The PDK used here is ASAP7 with modified .lib files: the timing, capacitance and power values were changed, while the .lef, .gds and wire RC files are unchanged. All results below are for the modified .lib, and differ from what the original PDK gives.

### src/rtl/float_add_rq_81_pkg.sv
// Shared float field layout and flag encoding for the adder result-capture stage.
package fadd_pkg_81;

    localparam int EXP_MSB  = 30;
    localparam int EXP_LSB  = 23;
    localparam int MANT_MSB = 22;

    localparam logic [7:0] EXP_ALL_ONES = 8'hFF;

    localparam int FLAG_W      = 4;
    localparam int FLAG_NAN    = 3;
    localparam int FLAG_INF    = 2;
    localparam int FLAG_ZERO   = 1;
    localparam int FLAG_DENORM = 0;

    // Class of a single-precision word; exactly one bit is set for the special classes.
    function automatic logic [FLAG_W-1:0] classify(input logic [31:0] word);
        logic [EXP_MSB-EXP_LSB:0] exp_f;
        logic [MANT_MSB:0]        mant_f;
        logic [FLAG_W-1:0]        flags;
        exp_f  = word[EXP_MSB:EXP_LSB];
        mant_f = word[MANT_MSB:0];
        flags  = '0;
        flags[FLAG_NAN]    = (exp_f == EXP_ALL_ONES) && (mant_f != '0);
        flags[FLAG_INF]    = (exp_f == EXP_ALL_ONES) && (mant_f == '0);
        flags[FLAG_ZERO]   = (exp_f == '0) && (mant_f == '0);
        flags[FLAG_DENORM] = (exp_f == '0) && (mant_f != '0);
        return flags;
    endfunction

endpackage

### src/rtl/float_add_rq_81_fifo.sv
// Synchronous FIFO with occupancy count and wrapping pointers; push into a full FIFO is
// refused unless a pop frees the slot on the same edge.
module fadd_rq_fifo_81 #(
    parameter int WIDTH = 32,
    parameter int DEPTH = 4,
    parameter int CW    = 5
) (
    input  logic             clk81,
    input  logic             reset_81,
    input  logic             wr_en,
    input  logic [WIDTH-1:0] wr_data,
    input  logic             rd_en,
    output logic [WIDTH-1:0] rd_data,
    output logic [CW-1:0]    count,
    output logic             empty,
    output logic             ovf
);

    localparam int AW = (DEPTH > 1) ? $clog2(DEPTH) : 1;

    logic [WIDTH-1:0] mem [DEPTH];
    logic [AW-1:0]    rd_ptr;
    logic [AW-1:0]    wr_ptr;
    logic [WIDTH-1:0] last_pop;
    logic             full;
    logic             do_pop;
    logic             do_push;

    assign empty   = (count == '0);
    assign full    = (count == CW'(DEPTH));
    assign do_pop  = rd_en && !empty;
    assign do_push = wr_en && (!full || do_pop);
    assign ovf     = wr_en && full && !do_pop;

    // Once drained, the head keeps showing the most recently popped word.
    assign rd_data = empty ? last_pop : mem[rd_ptr];

    always_ff @(posedge clk81) begin
        if (do_push) begin
            mem[wr_ptr] <= wr_data;
        end
    end

    always_ff @(posedge clk81 or posedge reset_81) begin
        if (reset_81) begin
            rd_ptr   <= '0;
            wr_ptr   <= '0;
            count    <= '0;
            last_pop <= '0;
        end else begin
            if (do_push) begin
                wr_ptr <= wr_ptr + 1'b1;
            end
            if (do_pop) begin
                rd_ptr   <= rd_ptr + 1'b1;
                last_pop <= mem[rd_ptr];
            end
            count <= count + CW'(do_push) - CW'(do_pop);
        end
    end

endmodule

### src/rtl/float_add_rq_81.sv
// Result-capture queue behind the fixed-latency float adder, with credit-based issue_ready.
// Optional per-entry class flags on out_flags when FADD_RQ_FLAGS_EN is defined.
module float_add_rq_81
    import fadd_pkg_81::*;
#(
    parameter int LATENCY = 1,
    parameter int DEPTH   = 4,
    parameter int CW      = 5
) (
    input  logic          clk81,
    input  logic          reset_81,
    input  logic          issue_valid,
    output logic          issue_ready,
    input  logic [31:0]   add_result,
    output logic          out_valid,
    input  logic          out_ready,
    output logic [31:0]   out_data,
    output logic [CW-1:0] occupancy,
    output logic          err_ovf
`ifdef FADD_RQ_FLAGS_EN
    ,
    output logic [FLAG_W-1:0] out_flags
`endif
);

    logic [LATENCY-1:0] valid_pipe;
    logic               issue_fire;
    logic               capture;
    logic [CW-1:0]      inflight;
    logic [CW-1:0]      fifo_count;
    logic               fifo_empty;
    logic               data_ovf;
    logic               any_ovf;

    assign issue_fire = issue_valid && issue_ready;
    assign capture    = valid_pipe[LATENCY-1];

    // Tags accepted issues so each result is captured exactly when the adder presents it.
    always_ff @(posedge clk81 or posedge reset_81) begin
        if (reset_81) begin
            valid_pipe <= '0;
        end else begin
            valid_pipe[0] <= issue_fire;
            for (int i = 1; i < LATENCY; i++) begin
                valid_pipe[i] <= valid_pipe[i-1];
            end
        end
    end

    always_comb begin
        inflight = '0;
        for (int i = 0; i < LATENCY; i++) begin
            inflight = inflight + CW'(valid_pipe[i]);
        end
    end

    // Credits cover both queued and in-flight results, since the adder cannot be stalled.
    assign occupancy   = fifo_count + inflight;
    assign issue_ready = (occupancy < CW'(DEPTH));
    assign out_valid   = !fifo_empty;

    fadd_rq_fifo_81 #(
        .WIDTH (32),
        .DEPTH (DEPTH),
        .CW    (CW)
    ) u_data_fifo (
        .clk81    (clk81),
        .reset_81 (reset_81),
        .wr_en    (capture),
        .wr_data  (add_result),
        .rd_en    (out_ready),
        .rd_data  (out_data),
        .count    (fifo_count),
        .empty    (fifo_empty),
        .ovf      (data_ovf)
    );

`ifdef FADD_RQ_FLAGS_EN
    logic [CW-1:0] flag_count_unused;
    logic          flag_empty_unused;
    logic          flag_ovf;

    fadd_rq_fifo_81 #(
        .WIDTH (FLAG_W),
        .DEPTH (DEPTH),
        .CW    (CW)
    ) u_flag_fifo (
        .clk81    (clk81),
        .reset_81 (reset_81),
        .wr_en    (capture),
        .wr_data  (classify(add_result)),
        .rd_en    (out_ready),
        .rd_data  (out_flags),
        .count    (flag_count_unused),
        .empty    (flag_empty_unused),
        .ovf      (flag_ovf)
    );

    assign any_ovf = data_ovf || flag_ovf;
`else
    assign any_ovf = data_ovf;
`endif

    always_ff @(posedge clk81 or posedge reset_81) begin
        if (reset_81) begin
            err_ovf <= 1'b0;
        end else if (any_ovf) begin
            err_ovf <= 1'b1;
        end
    end

endmodule

### config.mk
export PLATFORM = asap7
export DESIGN_NAME = float_add_rq_81
export DESIGN_NICKNAME = d
export VERILOG_FILES = /design/src/rtl/float_add_rq_81_pkg.sv /design/src/rtl/float_add_rq_81_fifo.sv /design/src/rtl/float_add_rq_81.sv
export SDC_FILE = /design/constraint.sdc
export NUM_CORES = 1
export LEC_CHECK = 0
export BC_NLDM_LIB_FILES = /design/modified/asap7sc7p5t_AO_RVT_FF_nldm_211120.lib /design/modified/asap7sc7p5t_INVBUF_RVT_FF_nldm_220122.lib /design/modified/asap7sc7p5t_OA_RVT_FF_nldm_211120.lib /design/modified/asap7sc7p5t_SIMPLE_RVT_FF_nldm_211120.lib /design/modified/asap7sc7p5t_SEQ_RVT_FF_nldm_220123.lib
export BUFFER_PORTS_ARGS = -buffer_cell BUFx2_ASAP7_75t_R
export CAP_MARGIN = 20
export CORE_ASPECT_RATIO = 2
export CORE_MARGIN = 1.5
export CORE_UTILIZATION = 40
export CORNER = BC
export CTS_CLUSTER_SIZE = 25
export DETAILED_ROUTE_END_ITERATION = 10
export PLACE_DENSITY = 0.65
export SLEW_MARGIN = 0
export SYNTH_ARGS = -nofsm -noshare
export SYNTH_HDL_FRONTEND = slang
export SYNTH_SLANG_ARGS = --single-unit
### constraint.sdc
# times in ps, capacitances in fF
create_clock -name clk81 -period 270 [get_ports clk81]
set_input_delay 27 -clock clk81 [delete_from_list [all_inputs] [get_ports clk81]]
set_output_delay 27 -clock clk81 [all_outputs]
set_load 1 [all_outputs]
### asap7_excerpts/config.mk
# From asap7/config.mk (excerpt)
# The design's config.mk overrides what is set with ?=.
export DONT_USE_CELLS          = *x1p*_ASAP7* *xp*_ASAP7*
export DONT_USE_CELLS          += SDF* ICG*
export IO_PLACER_H             ?= M4
export IO_PLACER_V             ?= M5
export MIN_ROUTING_LAYER       ?= M2
export MIN_CLK_ROUTING_LAYER   ?= M4
export MAX_ROUTING_LAYER       ?= M7
### asap7_excerpts/tech.lef
# From asap7/lef/asap7_tech_1x_201209.lef (excerpt)
LAYER M2
  TYPE ROUTING ;
  DIRECTION HORIZONTAL ;
  WIDTH 0.018 ;
  PITCH 0.045 0.036 ;
END M2
LAYER M3
  TYPE ROUTING ;
  DIRECTION VERTICAL ;
  PITCH 0.036 ;
  WIDTH 0.018 ;
END M3
LAYER M4
  TYPE ROUTING ;
  DIRECTION HORIZONTAL ;
  PITCH 0.048 ;
  WIDTH 0.024 ;
END M4
LAYER M5
  TYPE ROUTING ;
  DIRECTION VERTICAL ;
  PITCH 0.048 ;
  WIDTH 0.024 ;
END M5
LAYER M6
  TYPE ROUTING ;
  DIRECTION HORIZONTAL ;
  PITCH 0.064 ;
  WIDTH 0.032 ;
END M6
LAYER M7
  TYPE ROUTING ;
  DIRECTION VERTICAL ;
  PITCH 0.064 ;
  WIDTH 0.032 ;
  TYPE ROUTING ;
  DIRECTION VERTICAL ;
END M7
# From asap7/lef/asap7sc7p5t_28_R_1x_220121a.lef (excerpt)
SITE asap7sc7p5t
  CLASS CORE ;
  SIZE 0.054 BY 0.270 ;
END asap7sc7p5t
### asap7_excerpts/setRC.tcl
# From asap7/setRC.tcl (excerpt)
# Resistance in kohm and capacitance in fF, per um of wire. Final timing uses extracted values instead.
set_layer_rc -layer M2 -resistance 4.62311E-02 -capacitance 1.84542E-01
set_layer_rc -layer M3 -resistance 3.63251E-02 -capacitance 1.53955E-01
set_layer_rc -layer M4 -resistance 2.03083E-02 -capacitance 1.89434E-01
set_layer_rc -layer M5 -resistance 1.93005E-02 -capacitance 1.71593E-01
set_layer_rc -layer M6 -resistance 1.18619E-02 -capacitance 1.76146E-01
set_layer_rc -layer M7 -resistance 1.25311E-02 -capacitance 1.47030E-01
set_wire_rc -signal -resistance 3.23151E-02 -capacitance 1.73323E-01
set_wire_rc -clock -resistance 5.13971E-02 -capacitance 1.44549E-01
### asap7_excerpts/modified/cells.lib
/* modified .lib (not the original values) */
/* An excerpt, not the whole library; the values are the modified ones that the flow read. It holds,
   for a selection of cell families, the type with the most total area after synthesis of the first
   run. Some cells of the worst setup path after synthesis of the first run are included. Delay
   tables are given for some arcs of that path, cut to the rows and columns near its slews and
   loads. Where several tables fit an arc's edges, the slowest sets its delay; tables that set no
   delay on this path are left out. The other tables are samples, cut to their first index points.
   Units and nominal conditions, the same in each file, are given once. Everything else is left out.
   */
/* /design/modified/asap7sc7p5t_AO_RVT_FF_nldm_211120.lib (modified) */
library (asap7sc7p5t_AO_RVT_FF_nldm_211120) {
  delay_model : table_lookup;
  capacitive_load_unit (1,ff);
  leakage_power_unit : "1pW";
  time_unit : "1ps";
  voltage_unit : "1V";
  input_threshold_pct_fall : 50;
  input_threshold_pct_rise : 50;
  nom_voltage : 0.77;
  output_threshold_pct_fall : 50;
  output_threshold_pct_rise : 50;
  slew_lower_threshold_pct_fall : 10;
  slew_lower_threshold_pct_rise : 10;
  slew_upper_threshold_pct_fall : 90;
  slew_upper_threshold_pct_rise : 90;
  lu_table_template (delay_template_7x7_x1) {
    variable_1 : input_net_transition;
    variable_2 : total_output_net_capacitance;
  }
  cell (AO21x1_ASAP7_75t_R) {
    area : 0.08748;
    pin (Y) {
      direction : output;
      function : "(A1 * A2) + (B)";
      timing () {
        related_pin : "B";
        timing_sense : positive_unate;
        timing_type : combinational;
        when : "(!A1 * A2)";
        cell_fall (delay_template_7x7_x1) {
          index_1 ("5, 10");
          index_2 ("0.72, 1.44, 2.88");
          values ( \
            "17.5335, 20.0876, 24.5247", \
            "18.8378, 21.3939, 25.8179" \
          );
        }
      }
    }
    pin (A1) {
      direction : input;
      capacitance : 0.502206;
    }
    pin (A2) {
      direction : input;
      capacitance : 0.51368;
    }
    pin (B) {
      direction : input;
      capacitance : 0.513915;
    }
  }
  cell (AO21x2_ASAP7_75t_R) {
    area : 0.10206;
    leakage_power () {
      value : 58.962;
    }
    pin (Y) {
      direction : output;
      function : "(A1 * A2) + (B)";
    }
    pin (A1) {
      direction : input;
      capacitance : 0.501904;
    }
    pin (A2) {
      direction : input;
      capacitance : 0.514802;
    }
    pin (B) {
      direction : input;
      capacitance : 0.515007;
    }
  }
}
/* /design/modified/asap7sc7p5t_INVBUF_RVT_FF_nldm_220122.lib (modified) */
library (asap7sc7p5t_INVBUF_RVT_FF_nldm_211120) {
  lu_table_template (delay_template_7x7_x1) {
    variable_1 : input_net_transition;
    variable_2 : total_output_net_capacitance;
  }
  cell (BUFx2_ASAP7_75t_R) {
    area : 0.0729;
    leakage_power () {
      value : 60.0152;
    }
    pin (Y) {
      direction : output;
      function : "A";
    }
    pin (A) {
      direction : input;
      capacitance : 0.478945;
    }
  }
  cell (BUFx3_ASAP7_75t_R) {
    area : 0.08748;
    pin (Y) {
      direction : output;
      function : "A";
      timing () {
        related_pin : "A";
        timing_sense : positive_unate;
        timing_type : combinational;
        cell_fall (delay_template_7x7_x1) {
          index_1 ("10, 20");
          index_2 ("5.76, 11.52");
          values ( \
            "13.7639, 17.4116", \
            "16.109, 19.7664" \
          );
        }
      }
    }
    pin (A) {
      direction : input;
      capacitance : 0.575616;
    }
  }
  cell (INVx1_ASAP7_75t_R) {
    area : 0.04374;
    leakage_power () {
      value : 13.3726;
    }
    pin (Y) {
      direction : output;
      function : "!A";
      timing () {
        related_pin : "A";
        timing_sense : negative_unate;
        timing_type : combinational;
        cell_fall (delay_template_7x7_x1) {
          index_1 ("10, 20, 40");
          index_2 ("0.72, 1.44");
          values ( \
            "6.08774, 8.17481", \
            "7.66464, 10.465", \
            "9.63155, 13.4072" \
          );
        }
      }
    }
    pin (A) {
      direction : input;
      capacitance : 0.758925;
    }
  }
}
/* /design/modified/asap7sc7p5t_OA_RVT_FF_nldm_211120.lib (modified) */
library (asap7sc7p5t_OA_RVT_FF_nldm_211120) {
  lu_table_template (delay_template_7x7_x1) {
    variable_1 : input_net_transition;
    variable_2 : total_output_net_capacitance;
  }
  power_lut_template (power_template_7x7_x1) {
    variable_1 : input_transition_time;
    variable_2 : total_output_net_capacitance;
  }
  cell (OA21x2_ASAP7_75t_R) {
    area : 0.10206;
    leakage_power () {
      value : 50.909;
    }
    pin (Y) {
      direction : output;
      function : "(A1 * B) + (A2 * B)";
      timing () {
        related_pin : "B";
        timing_sense : positive_unate;
        timing_type : combinational;
        when : "(A1 * A2)";
        cell_fall (delay_template_7x7_x1) {
          index_1 ("10, 20, 40");
          index_2 ("1.44, 2.88");
          values ( \
            "16.5382, 18.9462", \
            "20.1155, 22.5671", \
            "25.4532, 28.0114" \
          );
        }
      }
      internal_power () {
        related_pin : "B";
        when : "(!A1 * A2)";
        rise_power (power_template_7x7_x1) {
          index_1 ("5, 10, 20");
          index_2 ("1.44, 2.88");
          values ( \
            "0.349338, 0.365505", \
            "0.339845, 0.354939", \
            "0.332193, 0.342994" \
          );
        }
      }
    }
    pin (A1) {
      direction : input;
      capacitance : 0.711111;
    }
    pin (A2) {
      direction : input;
      capacitance : 0.745763;
    }
    pin (B) {
      direction : input;
      capacitance : 0.731769;
    }
  }
}
/* /design/modified/asap7sc7p5t_SIMPLE_RVT_FF_nldm_211120.lib (modified) */
library (asap7sc7p5t_SIMPLE_RVT_FF_nldm_250407) {
  lu_table_template (delay_template_7x7) {
    variable_1 : input_net_transition;
    variable_2 : total_output_net_capacitance;
  }
  power_lut_template (power_template_7x7) {
    variable_1 : input_transition_time;
    variable_2 : total_output_net_capacitance;
  }
  cell (AND3x1_ASAP7_75t_R) {
    area : 0.08748;
    pin (Y) {
      direction : output;
      function : "(A * B * C)";
      timing () {
        related_pin : "C";
        timing_sense : positive_unate;
        timing_type : combinational;
        cell_fall (delay_template_7x7) {
          index_1 ("10, 20");
          index_2 ("0.72, 1.44, 2.88");
          values ( \
            "11.2683, 12.9462, 15.9889", \
            "13.7382, 15.4438, 18.5136" \
          );
        }
      }
    }
    pin (A) {
      direction : input;
      capacitance : 0.542257;
    }
    pin (B) {
      direction : input;
      capacitance : 0.508331;
    }
    pin (C) {
      direction : input;
      capacitance : 0.535696;
    }
  }
  cell (AND4x1_ASAP7_75t_R) {
    area : 0.10206;
    cell_leakage_power : 50.5047;
    leakage_power () {
      value : 50.5047;
    }
    pin (Y) {
      direction : output;
      function : "(A * B * C * D)";
    }
    pin (A) {
      direction : input;
      capacitance : 0.5458;
    }
    pin (B) {
      direction : input;
      capacitance : 0.509503;
    }
    pin (C) {
      direction : input;
      capacitance : 0.508052;
    }
    pin (D) {
      direction : input;
      capacitance : 0.522946;
    }
  }
  cell (FAx1_ASAP7_75t_R) {
    area : 0.20412;
    cell_leakage_power : 72.715;
    leakage_power () {
      value : 72.715;
    }
    pin (CON) {
      direction : output;
      function : "(!A * !B) + (!A * !CI) + (!B * !CI)";
      timing () {
        related_pin : "CI";
        timing_sense : negative_unate;
        timing_type : combinational;
        when : "(!A * B)";
        cell_rise (delay_template_7x7) {
          index_1 ("5, 10");
          index_2 ("0.72, 1.44, 2.88");
          values ( \
            "10.1061, 13.0177, 18.6961", \
            "11.1752, 14.1056, 19.8248" \
          );
        }
      }
    }
    pin (SN) {
      direction : output;
      function : "(A * B * !CI) + (A * !B * CI) + (!A * B * CI) + (!A * !B * !CI)";
    }
    pin (A) {
      direction : input;
      capacitance : 1.79809;
    }
    pin (B) {
      direction : input;
      capacitance : 1.97294;
    }
    pin (CI) {
      direction : input;
      capacitance : 1.45314;
    }
  }
  cell (NAND2x1_ASAP7_75t_R) {
    area : 0.08748;
    cell_leakage_power : 33.5905;
    leakage_power () {
      value : 33.5905;
    }
    pin (Y) {
      direction : output;
      function : "(!A) + (!B)";
      timing () {
        related_pin : "A";
        timing_sense : negative_unate;
        timing_type : combinational;
        cell_rise (delay_template_7x7) {
          index_1 ("5, 10");
          index_2 ("0.72, 1.44, 2.88");
          values ( \
            "8.29779, 10.4402, 14.6048", \
            "10.0516, 12.2068, 16.3997" \
          );
        }
      }
      internal_power () {
        related_pin : "B";
        rise_power (power_template_7x7) {
          index_1 ("5, 10, 20");
          index_2 ("0.72, 1.44");
          values ( \
            "0.31597, 0.345458", \
            "0.288184, 0.313767", \
            "0.27836, 0.293665" \
          );
        }
      }
    }
    pin (A) {
      direction : input;
      capacitance : 1.13293;
    }
    pin (B) {
      direction : input;
      capacitance : 1.13458;
    }
  }
  cell (NOR2x1_ASAP7_75t_R) {
    area : 0.08748;
    cell_leakage_power : 33.9459;
    leakage_power () {
      value : 33.9459;
    }
    pin (Y) {
      direction : output;
      function : "(!A * !B)";
      timing () {
        related_pin : "A";
        timing_sense : negative_unate;
        timing_type : combinational;
        cell_rise (delay_template_7x7) {
          index_1 ("5, 10, 20");
          index_2 ("0.72, 1.44");
          values ( \
            "5.21697, 6.66946", \
            "6.15405, 7.6529", \
            "7.36131, 9.14835" \
          );
        }
      }
    }
    pin (A) {
      direction : input;
      capacitance : 0.91513;
    }
    pin (B) {
      direction : input;
      capacitance : 0.92752;
    }
  }
  cell (OR3x1_ASAP7_75t_R) {
    area : 0.08748;
    cell_leakage_power : 53.1489;
    leakage_power () {
      value : 53.1489;
    }
    pin (Y) {
      direction : output;
      function : "(A) + (B) + (C)";
      timing () {
        related_pin : "C";
        timing_sense : positive_unate;
        timing_type : combinational;
        cell_fall (delay_template_7x7) {
          index_1 ("5, 10");
          index_2 ("1.44, 2.88");
          values ( \
            "23.2078, 27.6375", \
            "24.1265, 28.5551" \
          );
        }
      }
    }
    pin (A) {
      direction : input;
      capacitance : 0.568715;
    }
    pin (B) {
      direction : input;
      capacitance : 0.533473;
    }
    pin (C) {
      direction : input;
      capacitance : 0.562253;
    }
  }
  cell (TIEHIx1_ASAP7_75t_R) {
    area : 0.04374;
    cell_leakage_power : 0.432423;
    leakage_power () {
      value : 0.432423;
    }
    pin (H) {
      direction : output;
      function : "1";
    }
  }
  cell (XNOR2x2_ASAP7_75t_R) {
    area : 0.16038;
    cell_leakage_power : 98.7936;
    leakage_power () {
      value : 98.7936;
    }
    pin (Y) {
      direction : output;
      function : "(A * B) + (!A * !B)";
      timing () {
        related_pin : "B";
        timing_sense : non_unate;
        timing_type : combinational;
        cell_rise (delay_template_7x7) {
          index_1 ("5, 10");
          index_2 ("1.44, 2.88");
          values ( \
            "16.0215, 17.8173", \
            "17.1809, 18.9711" \
          );
        }
      }
    }
    pin (A) {
      direction : input;
      capacitance : 0.898259;
    }
    pin (B) {
      direction : input;
      capacitance : 0.841902;
    }
  }
}
/* /design/modified/asap7sc7p5t_SEQ_RVT_FF_nldm_220123.lib (modified) */
library (asap7sc7p5t_SEQ_RVT_FF_nldm_220123) {
  lu_table_template (delay_template_7x7) {
    variable_1 : input_net_transition;
    variable_2 : total_output_net_capacitance;
  }
  power_lut_template (passive_power_template_7x1) {
    variable_1 : input_transition_time;
  }
  cell (DFFASRHQNx1_ASAP7_75t_R) {
    area : 0.37908;
    pin (QN) {
      direction : output;
      function : "IQN";
      timing () {
        related_pin : "CLK";
        timing_sense : non_unate;
        timing_type : rising_edge;
        cell_fall (delay_template_7x7) {
          index_1 ("5, 10, 20");
          index_2 ("1.44, 2.88, 5.76");
          values ( \
            "31.9482, 36.9377, 44.548", \
            "33.1625, 38.1527, 45.7607", \
            "35.3714, 40.3683, 47.9767" \
          );
        }
      }
    }
    pin (CLK) {
      direction : input;
      capacitance : 0.412585;
    }
    pin (D) {
      direction : input;
      capacitance : 0.511212;
    }
    pin (RESETN) {
      direction : input;
      capacitance : 0.658385;
    }
    pin (SETN) {
      direction : input;
      capacitance : 0.954857;
    }
    ff (IQN,IQNN) {
      clear : "!SETN";
      clocked_on : "CLK";
      next_state : "!D";
      preset : "!RESETN";
    }
  }
  cell (DFFHQNx1_ASAP7_75t_R) {
    area : 0.2916;
    leakage_power () {
      value : 61.7862;
    }
    pin (QN) {
      direction : output;
      function : "IQN";
    }
    pin (CLK) {
      direction : input;
      capacitance : 0.428048;
      internal_power () {
        when : "(!D * !QN)";
        fall_power (passive_power_template_7x1) {
          index_1 ("5, 10, 20");
          values ( \
            "1.33579, 1.325, 1.31541" \
          );
        }
      }
    }
    pin (D) {
      direction : input;
      capacitance : 0.509507;
    }
    ff (IQN,IQNN) {
      clocked_on : "CLK";
      next_state : "!D";
    }
  }
}
The following results are with the modified .lib, not the original.
Cells and area after synthesis of the first run, for the excerpt's cell types:

Cells by type
* DFFHQNx1: count 128, area 37.325 µm²
* DFFASRHQNx1: count 43, area 16.300 µm²
* NAND2x1: count 128, area 11.197 µm²
* OA21x2: count 97, area 9.900 µm²
* AO21x2: count 90, area 9.185 µm²
* AND4x1: count 66, area 6.736 µm²
* AO21x1: count 74, area 6.474 µm²
* INVx1: count 140, area 6.124 µm²
* BUFx2: count 45, area 3.280 µm²
* AND3x1: count 37, area 3.237 µm²
* NOR2x1: count 37, area 3.237 µm²
* BUFx3: count 23, area 2.012 µm²
* XNOR2x2: count 7, area 1.123 µm²
* OR3x1: count 4, area 0.350 µm²
* FAx1: count 1, area 0.204 µm²
* TIEHIx1: count 1, area 0.044 µm²
* types not in the excerpt (15): count 70, area 9.200 µm²
* total: count 991, area 125.927 µm²

Cell delays on the worst setup path before layout of the first run:

OpenSTA, ideal clock, no wires.

* path kind: reg2reg
* launch clock arrival: 0.0 ps

Arcs
* DFFASRHQNx1: pins CLK -> QN, transitions rise -> fall, input transition 0.0 ps, fanout 3, load capacitance 1.94 fF, arc delay 32.5 ps
* BUFx3: pins A -> Y, transitions fall -> fall, input transition 17.2 ps, fanout 10, load capacitance 7.47 fF, arc delay 16.5 ps
* AND4x1: pins C -> Y, transitions fall -> fall, input transition 11.9 ps, fanout 1, load capacitance 0.56 fF, arc delay 11.5 ps
* OR3x1: pins C -> Y, transitions fall -> fall, input transition 4.9 ps, fanout 2, load capacitance 1.48 fF, arc delay 23.3 ps
* OA21x2: pins B -> Y, transitions fall -> fall, input transition 12.8 ps, fanout 2, load capacitance 1.26 fF, arc delay 17.2 ps
* OR2x2: pins B -> Y, transitions fall -> fall, input transition 9.0 ps, fanout 1, load capacitance 1.45 fF, arc delay 18.1 ps
* FAx1: pins CI -> CON, transitions fall -> rise, input transition 8.4 ps, fanout 4, load capacitance 2.61 fF, arc delay 18.4 ps
* INVx1: pins A -> Y, transitions rise -> fall, input transition 34.0 ps, fanout 2, load capacitance 1.04 fF, arc delay 10.6 ps
* AND3x1: pins C -> Y, transitions fall -> fall, input transition 13.1 ps, fanout 1, load capacitance 0.51 fF, arc delay 11.5 ps
* AO21x1: pins B -> Y, transitions fall -> fall, input transition 4.6 ps, fanout 1, load capacitance 0.76 fF, arc delay 17.6 ps
* XNOR2x2: pins B -> Y, transitions fall -> rise, input transition 9.2 ps, fanout 1, load capacitance 0.51 fF, arc delay 15.8 ps

* data arrival time: 193.1 ps
* data required time: 258.5 ps
* path slack: 65.5 ps

The following results are with the modified .lib, not the original.
==> results.json, run 1 <==
{
  "finalCritPeriodShare": 0.929,
  "ir_worst_vdd_mv": 11.2,
  "clkLatencyLatePin_ps": 43,
  "clock-sinks": 171,
  "rsz0062_at_grt": "false",
  "start_util": 0.405,
  "synth_top_cell_area_share": 0.296,
  "internal_power_mw": 6.50,
  "combPwrFrac": 0.413,
  "rows": 92,
  "vias": 8613,
  "cp_max_fo": 26,
  "critPathRequiredTime_ps": 243,
  "yosysSeqAreaShare": 0.426,
  "fmax_ghz": 3.99,
  "final.setup.tns_ps": 0,
  "status": "complete, no violations",
  "routabilityCongestion": 0.509,
  "cts_made_buffers": 17,
  "synth.area.top_cells": "DFFHQNx1 (30%), DFFASRHQNx1 (13%), NAND2x1 (8.9%), OA21x2 (7.9%), AO21x2 (7.3%)",
  "yosys.area_share.adder": 0.00162,
  "die_area_um2": 437,
  "crit_type": "flip-flop to primary output",
  "fillers": 1633,
  "worst_pin_slew_ps": 113,
  "die_w_um": 15.5,
  "viasPerCell": 6.81,
  "cts_resized": 0,
  "synth_comb_area_leader": "compound AO/OA/AOI/OAI gates",
  "power_mw": 8.37,
  "synth-simple-area-share": 0.209,
  "wl_per_cell_um": 2.14,
  "p_switching_mw": 1.87,
  "switching_share": 0.223,
  "syn_to_final_growth_pct": 11.5,
  "drive_gt1_frac": 0.348,
  "start_kind": "flip-flop",
  "synth-compound-area-share": 0.239,
  "holdWs_ps": 3.89,
  "initialDrtViolationCount": 167,
  "hp-class": "primary input to flip-flop",
  "htreeDepth": 4,
  "core-area_um2": 311,
  "slew_headroom": 0.647,
  "synth_top_cell_by_area": "DFFHQNx1",
  "die_y_um": 28.1,
  "timing.final.crit_period_ps": 251,
  "antennaDiodeCount": 0,
  "wl_mm": 2.71,
  "drv_slew": 0,
  "boundaryPins": 76,
  "fin_worst_skew_ps": 5.51,
  "synth_xor_area_frac": 0.0153,
  "grt_pass1_vias": 8067,
  "syn_area_per_cell_um2": 0.127,
  "power.share.clock": 0.149,
  "grt-ovfl-total": 0,
  "fin_nets": 1105,
  "finalSetupViolations": 0,
  "numPortBuffers": 75,
  "max-cap-violations": 0,
  "drc_errors": 0,
  "hold_violations": 0,
  "grtUsageTotal": 0.0755,
  "yosysWarnings": 1,
  "powerDensity_mw_per_mm2": 59600,
  "postCtsSetupBuffers": 0,
  "grt_first_pass_wirelength_mm": 4.22,
  "sequentialPowerShare": 0.438,
  "syn_area_um2": 126,
  "dp_hpwl_mm": 1.67,
  "dr.pass1.iters": 4,
  "leakagePower_nw": 42.7,
  "cts_tree": "built",
  "synth_cells": 991,
  "grt_max_degree": 69,
  "critPathCaptureType": "primary output",
  "clk_pin_slew_ps": 8,
  "antenna_left": 0,
  "cp_data_arrival_time_ps": 224,
  "synth_cell_types": 31,
  "clockBufferDepth": 2,
  "synth-seq-cells": 171,
  "cts_root_buf": "BUFx8"
}
-- placed cells by master, fill, tap and decap left out, types with 3 or more instances in the layout --
| master | n |
|---|---|
| OA211x2 | 32 |
| DFFHQNx1 | 128 |
| INVx1 | 140 |
| XOR2x2 | 5 |
| BUFx2 | 80 |
| BUFx16f | 16 |
| NAND2x1 | 128 |
| AND3x1 | 37 |
| OR3x1 | 4 |
| BUFx6f | 6 |
| XNOR2x2 | 7 |
| INVx2 | 5 |
| TIEHIx1 | 43 |
| OR2x2 | 3 |
| AO21x1 | 74 |
| DFFASRHQNx1 | 43 |
| AND2x2 | 3 |
| BUFx3 | 17 |
| OA21x2 | 97 |
| AND4x1 | 66 |
| NOR2x1 | 37 |
| AO21x2 | 90 |
-- power by group through the flow --
| stage | Sequential (mW) | Clock (mW) | Combinational, mW |
|---|---|---|---|
| after CTS | 3.67 | 1.26 | 3.48 |
| after global routing | 3.70 | 1.29 | 3.60 |
| after global placement | 3.70 | 0 | 3.46 |
| after floorplan | 3.65 | 0 | 3.13 |
| after detailed placement | 3.71 | 0 | 3.47 |
| final | 3.67 | 1.25 | 3.45 |
-- layer usage --
| metal | part of all wire | up-vias | wire [um] | track usage |
|---|---|---|---|---|
| M1 | - | 3382 | - | - |
| M2 | 0.37 | 4798 | 1010 | 0.157 |
| M3 | 0.53 | 374 | 1430 | 0.165 |
| M4 | 0.067 | 59 | 182 | 0.0192 |
| M5 | 0.032 | 0 | 86 | 0.0243 |
| M6 | 0 | 0 | 0 | 0 |
| M7 | 0 | - | 0 | 0 |
-- registers in the layout (all words and copies together) (netlist names) --
signal / count
err_ovf: 1
u_data_fifo.last_pop: 32
u_data_fifo.wr_ptr: 2
capture: 1
u_data_fifo.count: 5
u_data_fifo.rd_ptr: 2
u_data_fifo.mem: 128
-- area by class of cell --
cell class	instances	area [um2]	share of cell area
clock buffer	26	6.50	0.0463
clock inverter	6	0.379	0.00270
inverter	141	6.18	0.0440
multi-input combinational	594	58.5	0.417
sequential	171	53.6	0.382
tap	184	5.37	0.0382
tie	43	1.88	0.0134
timing repair buffer	100	7.98	0.0568
-- synth_stat cells, drive strengths merged --
cell and instances:
OR3 4, NOR2 37, XOR2 5, OR4 2, TIEHI 1, FA 1
OAI21 1, AND3 37, OR5 1, AO31 1, AND2 3, AND4 66
NAND3 1, DFFHQN 128, AND5 1, OA21 97, NAND2 129, DFFASRHQN 43
OR2 3, OA211 32, INV 141, BUF 84, AO21 164, XNOR2 7
OA31 2
-- worst max-delay path, cell delays in order (launching register included) --
cell	delay, ps
DFFASRHQNx1	53
AND5x2	44
BUFx6f	21
NAND2x1	15
OA21x2	20
BUFx2	10
-- metrics by stage --
step           instance area, um2  instances  worst slack (ps)   util
2_1_floorplan                 128       1033              65.5      -
3_3_place_gp                  133       1231              46.6  0.429
3_5_place_dp                  133       1231              44.3  0.429
4_1_cts                       140       1265              20.6  0.451
5_1_grt                       140       1265              7.53  0.451
6_report                      140       1265              19.2  0.451
-- timing repair --
action                                  in CTS  in global routing
endpoints found under the hold margin        1                  0
hold buffers                                 2                  0
endpoints found under the setup margin       0                  0
-- path summary, 6_finish.rpt --
path / slack [ps] / cells after the start / end / startpoint
max: 19 / 5 / out_data[17] / u_data_fifo.count[3]
min: 4 / 2 / u_data_fifo.mem[3][5] / add_result[5]
max reg2reg: 35 / 5 / u_data_fifo.last_pop[8] / u_data_fifo.count[3]
min reg2reg: 42 / 2 / u_data_fifo.mem[0][31] / u_data_fifo.mem[0][31]
max in group asynchronous: 231 / 3 / u_data_fifo.last_pop[3] / reset_81
min in group asynchronous: 5 / 3 / u_data_fifo.last_pop[18] / reset_81
-- cells by family after synthesis --
kind of cell,Yosys count
other,1
flip-flops,171
XOR/XNOR,12
AND/OR/NAND/NOR,284
AO/OA/AOI/OAI,297
adder cells (fa/ha/maj),1
buffers and inverters,225
Note: power is estimated with default switching activity, not from simulation.
==> run 2, diff against run 1 <==
RECOVER_POWER = 25   (was not set)
The following results are with the modified .lib, not the original.
==> results.json, run 2 (synthesis results as in run 1) <==
{
  "antennaDiodeCount": 0,
  "rows": 92,
  "hold_violations": 0,
  "largest_register_ffs": 128,
  "cts_root_buf": "BUFx8",
  "core-area_um2": 311,
  "wl_mm": 2.71,
  "grt_busiest_layer": "M3",
  "worst_pin_slew_ps": 140,
  "boundaryPins": 76,
  "cp_data_arrival_time_ps": 224,
  "placedInstanceArea_um2": 133,
  "power_mw": 8.37,
  "max-cap-violations": 0,
  "leakagePower_nw": 42.4,
  "use_m3": 0.165,
  "critPathCaptureType": "primary output",
  "fin_worst_skew_ps": 5.49,
  "crit_type": "flip-flop to primary output",
  "top_regs": "u_data_fifo.mem: 128 flops, u_data_fifo.last_pop: 32 flops, u_data_fifo.count: 5 flops",
  "clockBufferDepth": 2,
  "fin_area_um2": 140,
  "start_util": 0.405,
  "viasPerCell": 6.81,
  "fin_nets": 1105,
  "route.m4.wl_um": 174,
  "grtUsageTotal": 0.0755,
  "wl_m3_mm": 1.43,
  "timing.final.crit_period_ps": 251,
  "final_common_cell": "INVx1",
  "wl_m2_mm": 1.02,
  "dr.pass1.iters": 4,
  "cts_tree": "built",
  "final_core_util": 0.451,
  "powerDensity_mw_per_mm2": 59700,
  "die_y_um": 28.1,
  "cts_resized": 0,
  "clock-sinks": 171,
  "dp_hpwl_mm": 1.67,
  "hp-class": "primary input to flip-flop",
  "fillers": 1638,
  "hold_buffers": 2,
  "cp_max_fo": 26,
  "status": "complete, no violations",
  "postCtsSetupBuffers": 0,
  "regMostFlops": "u_data_fifo.mem",
  "numPortBuffers": 75,
  "dp_cells": 1231,
  "grt-ovfl-total": 0,
  "grt_max_degree": 69,
  "clkLatencyLatePin_ps": 43,
  "finalCritPeriodShare": 0.928,
  "slew_headroom": 0.564,
  "finalNonFillerCells": 1265,
  "syn_to_final_growth_pct": 11.4,
  "grtUsagem2": 0.157,
  "critPathRequiredTime_ps": 243,
  "finalSetupViolations": 0,
  "start_kind": "flip-flop",
  "m4_usage": 0.0192,
  "routabilityCongestion": 0.509,
  "grt_pass1_vias": 8067,
  "initialDrtViolationCount": 182,
  "drc_errors": 0,
  "clk_pin_slew_ps": 8,
  "grt_first_pass_wirelength_mm": 4.22,
  "die_area_um2": 437,
  "final_cell_mix": "INVx1 (140), NAND2x1 (128), DFFHQNx1 (128)",
  "fmax_ghz": 3.99,
  "htreeDepth": 4,
  "cts_made_buffers": 17,
  "vias": 8619,
  "die_w_um": 15.5,
  "drive_gt1_frac": 0.348,
  "antenna_left": 0,
  "final.setup.tns_ps": 0,
  "drv_slew": 0,
  "rsz0062_at_grt": "false",
  "wl_per_cell_um": 2.14,
  "ir_worst_vdd_mv": 11.2
}
==> run 2: critical path: stages (launching register included) <==
cell         delay (ps)
DFFASRHQNx1          53
AND5x2               44
BUFx6f               21
NAND2x1              15
OA21x2               20
BUFx2                10
==> run 2: per-stage QoR <==
| step | worst slack (ps) | hold WS [ps] |
|---|---|---|
| finish | 19.3 | 3.91 |
| detailed placement | 44.3 | 38.4 |
| floorplan | 65.5 | 29.4 |
| CTS | 20.6 | 2.18 |
| global route | 7.53 | 1.33 |
| global placement | 46.6 | 38.2 |
==> run 2: area by class of cell <==
type | instances | area (um2) | share of cell area
multi-input cells | 594 | 58.5 | 0.417
flip-flops and latches | 171 | 53.6 | 0.382
repair buffers | 100 | 7.79 | 0.0555
clock buffers | 26 | 6.50 | 0.0464
inverters | 141 | 6.18 | 0.0441
well taps | 184 | 5.37 | 0.0383
tie cells | 43 | 1.88 | 0.0134
clock inverters | 6 | 0.379 | 0.00270
==> run 2: where the power goes <==
part	switching, mW	internal, mW
registers	0.363	3.31
clock network	0.348	0.900
logic	1.16	2.29
==> run 2: worst paths after layout <==
path / startpoint / cells after the start / endpoint / slack, ps
max: u_data_fifo.count[3] / 5 / out_data[17] / 19
min: add_result[5] / 2 / u_data_fifo.mem[3][5] / 4
max reg2reg: u_data_fifo.count[3] / 5 / u_data_fifo.last_pop[8] / 35
min reg2reg: u_data_fifo.mem[0][31] / 2 / u_data_fifo.mem[0][31] / 42
max in group asynchronous: reset_81 / 3 / u_data_fifo.last_pop[3] / 218
min in group asynchronous: reset_81 / 3 / u_data_fifo.last_pop[18] / 15
==> run 2: routing by layer <==
layer	vias to the layer above	share of wire
M7	-	0
M6	0	0
M5	0	0.032
M4	59	0.064
M3	363	0.53
M2	4815	0.38
M1	3382	-
==> run 3, diff against run 2 <==
BUFFER_PORTS_ARGS = -buffer_cell BUFx3_ASAP7_75t_R   (was -buffer_cell BUFx2_ASAP7_75t_R)
The following results are with the modified .lib, not the original.
==> results.json, run 3 (synthesis results as in run 1) <==
{
  "start_kind": "flip-flop",
  "numPortBuffers": 75,
  "wl_per_cell_um": 2.10,
  "drv_slew": 0,
  "rsz0062_at_grt": "false",
  "status": "complete, no violations",
  "die_w_um": 15.5,
  "clockBufferDepth": 2,
  "top_regs": "u_data_fifo.mem: 128 flops, u_data_fifo.last_pop: 32 flops, u_data_fifo.count: 5 flops",
  "powerDensity_mw_per_mm2": 60000,
  "postCtsSetupBuffers": 0,
  "rows": 92,
  "power_mw": 8.51,
  "cts_made_buffers": 17,
  "ff2ff_path_depth": 5,
  "die_y_um": 28.1,
  "hold_buffers": 1,
  "antenna_left": 0,
  "grtUsageTotal": 0.0746,
  "cp_num_buf_inv": 2,
  "cp_cell_sequence": "BUFx6f > NAND2x1 > OA211x2 > AO21x1 > OA21x2 > BUFx3",
  "worst_slack_ps": 15.2,
  "drive_gt1_frac": 0.350,
  "drc_errors": 0,
  "final_common_cell": "INVx1",
  "boundaryPins": 76,
  "timing.final.crit_period_ps": 255,
  "antennaDiodeCount": 0,
  "timing.rr.start": "u_data_fifo.count[0]",
  "finalSetupViolations": 0,
  "worst_pin_slew_ps": 134,
  "max_stage_delay_ps": 35,
  "fmax_ghz": 3.92,
  "initialDrtViolationCount": 198,
  "holdWs_ps": 2.21,
  "largest_register_ffs": 128,
  "syn_to_final_growth_pct": 12.6,
  "rr_endpoint": "u_data_fifo.last_pop[17]",
  "grt_first_pass_wirelength_mm": 4.19,
  "dp_slack_ps": 55.8,
  "leakagePower_nw": 44.2,
  "r2r_slack_ps": 48,
  "dr.pass1.iters": 4,
  "final.setup.tns_ps": 0,
  "htreeDepth": 4,
  "grt_max_degree": 77,
  "slew_headroom": 0.581,
  "critPathCaptureType": "primary output",
  "grt-ovfl-total": 0,
  "routabilityCongestion": 0.530,
  "core-area_um2": 311,
  "viasPerCell": 6.67,
  "critPathRequiredTime_ps": 243,
  "ir_worst_vdd_mv": 11.0,
  "hold_violations": 0,
  "hold_end": "u_data_fifo.mem[3][20]",
  "die_area_um2": 437,
  "clock-sinks": 171,
  "wl_mm": 2.66,
  "final_cell_mix": "INVx1 (140), NAND2x1 (128), DFFHQNx1 (128)",
  "clkLatencyLatePin_ps": 43,
  "hold_start": "add_result[20]",
  "dp_hpwl_mm": 1.68,
  "cp_max_fo": 76,
  "cts_resized": 0,
  "cts_tree": "built",
  "cpMaxStageDelayCell": "DFFASRHQNx1",
  "start_util": 0.405,
  "clk_pin_slew_ps": 7,
  "fin_worst_skew_ps": 5.65,
  "critPathTopFamily": "compound AO/OA/AOI/OAI gates",
  "hp-class": "primary input to flip-flop",
  "cp_data_arrival_time_ps": 228,
  "grt_pass1_vias": 8056,
  "max-cap-violations": 0,
  "regMostFlops": "u_data_fifo.mem",
  "finalCritPeriodShare": 0.944,
  "vias": 8476,
  "fin_nets": 1110,
  "whs_path_depth": 2,
  "crit_type": "flip-flop to primary output",
  "cts_root_buf": "BUFx8"
}
## run 3: how the worst max path moves through the flow
stage / start / endpoint / slack [ps] / depth (start not counted)
after floorplan: u_data_fifo.count[2] / u_data_fifo.count[3] / 65 / 10
after global placement: u_data_fifo.count[0] / u_data_fifo.count[3] / 59 / 9
after detailed placement: u_data_fifo.count[0] / u_data_fifo.count[3] / 56 / 9
after CTS: u_data_fifo.rd_ptr[0] / out_data[5] / 27 / 6
after global routing: u_data_fifo.rd_ptr[0] / out_data[5] / 1 / 6
final: u_data_fifo.rd_ptr[0] / out_data[5] / 15 / 6
## run 3: cell type report
class | count | area (um2)
repair buffers | 105 | 9.33
flip-flops and latches | 171 | 53.6
multi-input cells | 594 | 58.4
well taps | 184 | 5.37
inverters | 141 | 6.18
clock buffers | 25 | 6.60
tie cells | 43 | 1.88
fillers | 1649 | 169
clock inverters | 7 | 0.496
## run 3: power by group
| group | total (mW) | switching [mW] | internal (mW) | leakage [nW] |
|---|---|---|---|---|
| clock network | 1.28 | 0.359 | 0.919 | 4.62 |
| registers | 3.64 | 0.332 | 3.31 | 10.4 |
| logic | 3.60 | 1.18 | 2.41 | 29.2 |
| total | 8.51 | 1.87 | 6.64 | 44.2 |
## run 3: per-layer routing
metal	vias up	routed length, um	track usage
M1	3393	-	-
M2	4707	988	0.154
M3	330	1410	0.163
M4	46	184	0.0222
M5	0	75	0.0211
M6	0	0	0
M7	-	0	0
## run 3: stage by stage
stage          area, um2  utilization  std cells
6_report             142        0.456       1270
5_1_grt              142        0.456       1270
4_1_cts              142        0.457       1270
3_5_place_dp         135        0.434       1237
3_3_place_gp         135        0.434       1237
2_1_floorplan        128            -       1033
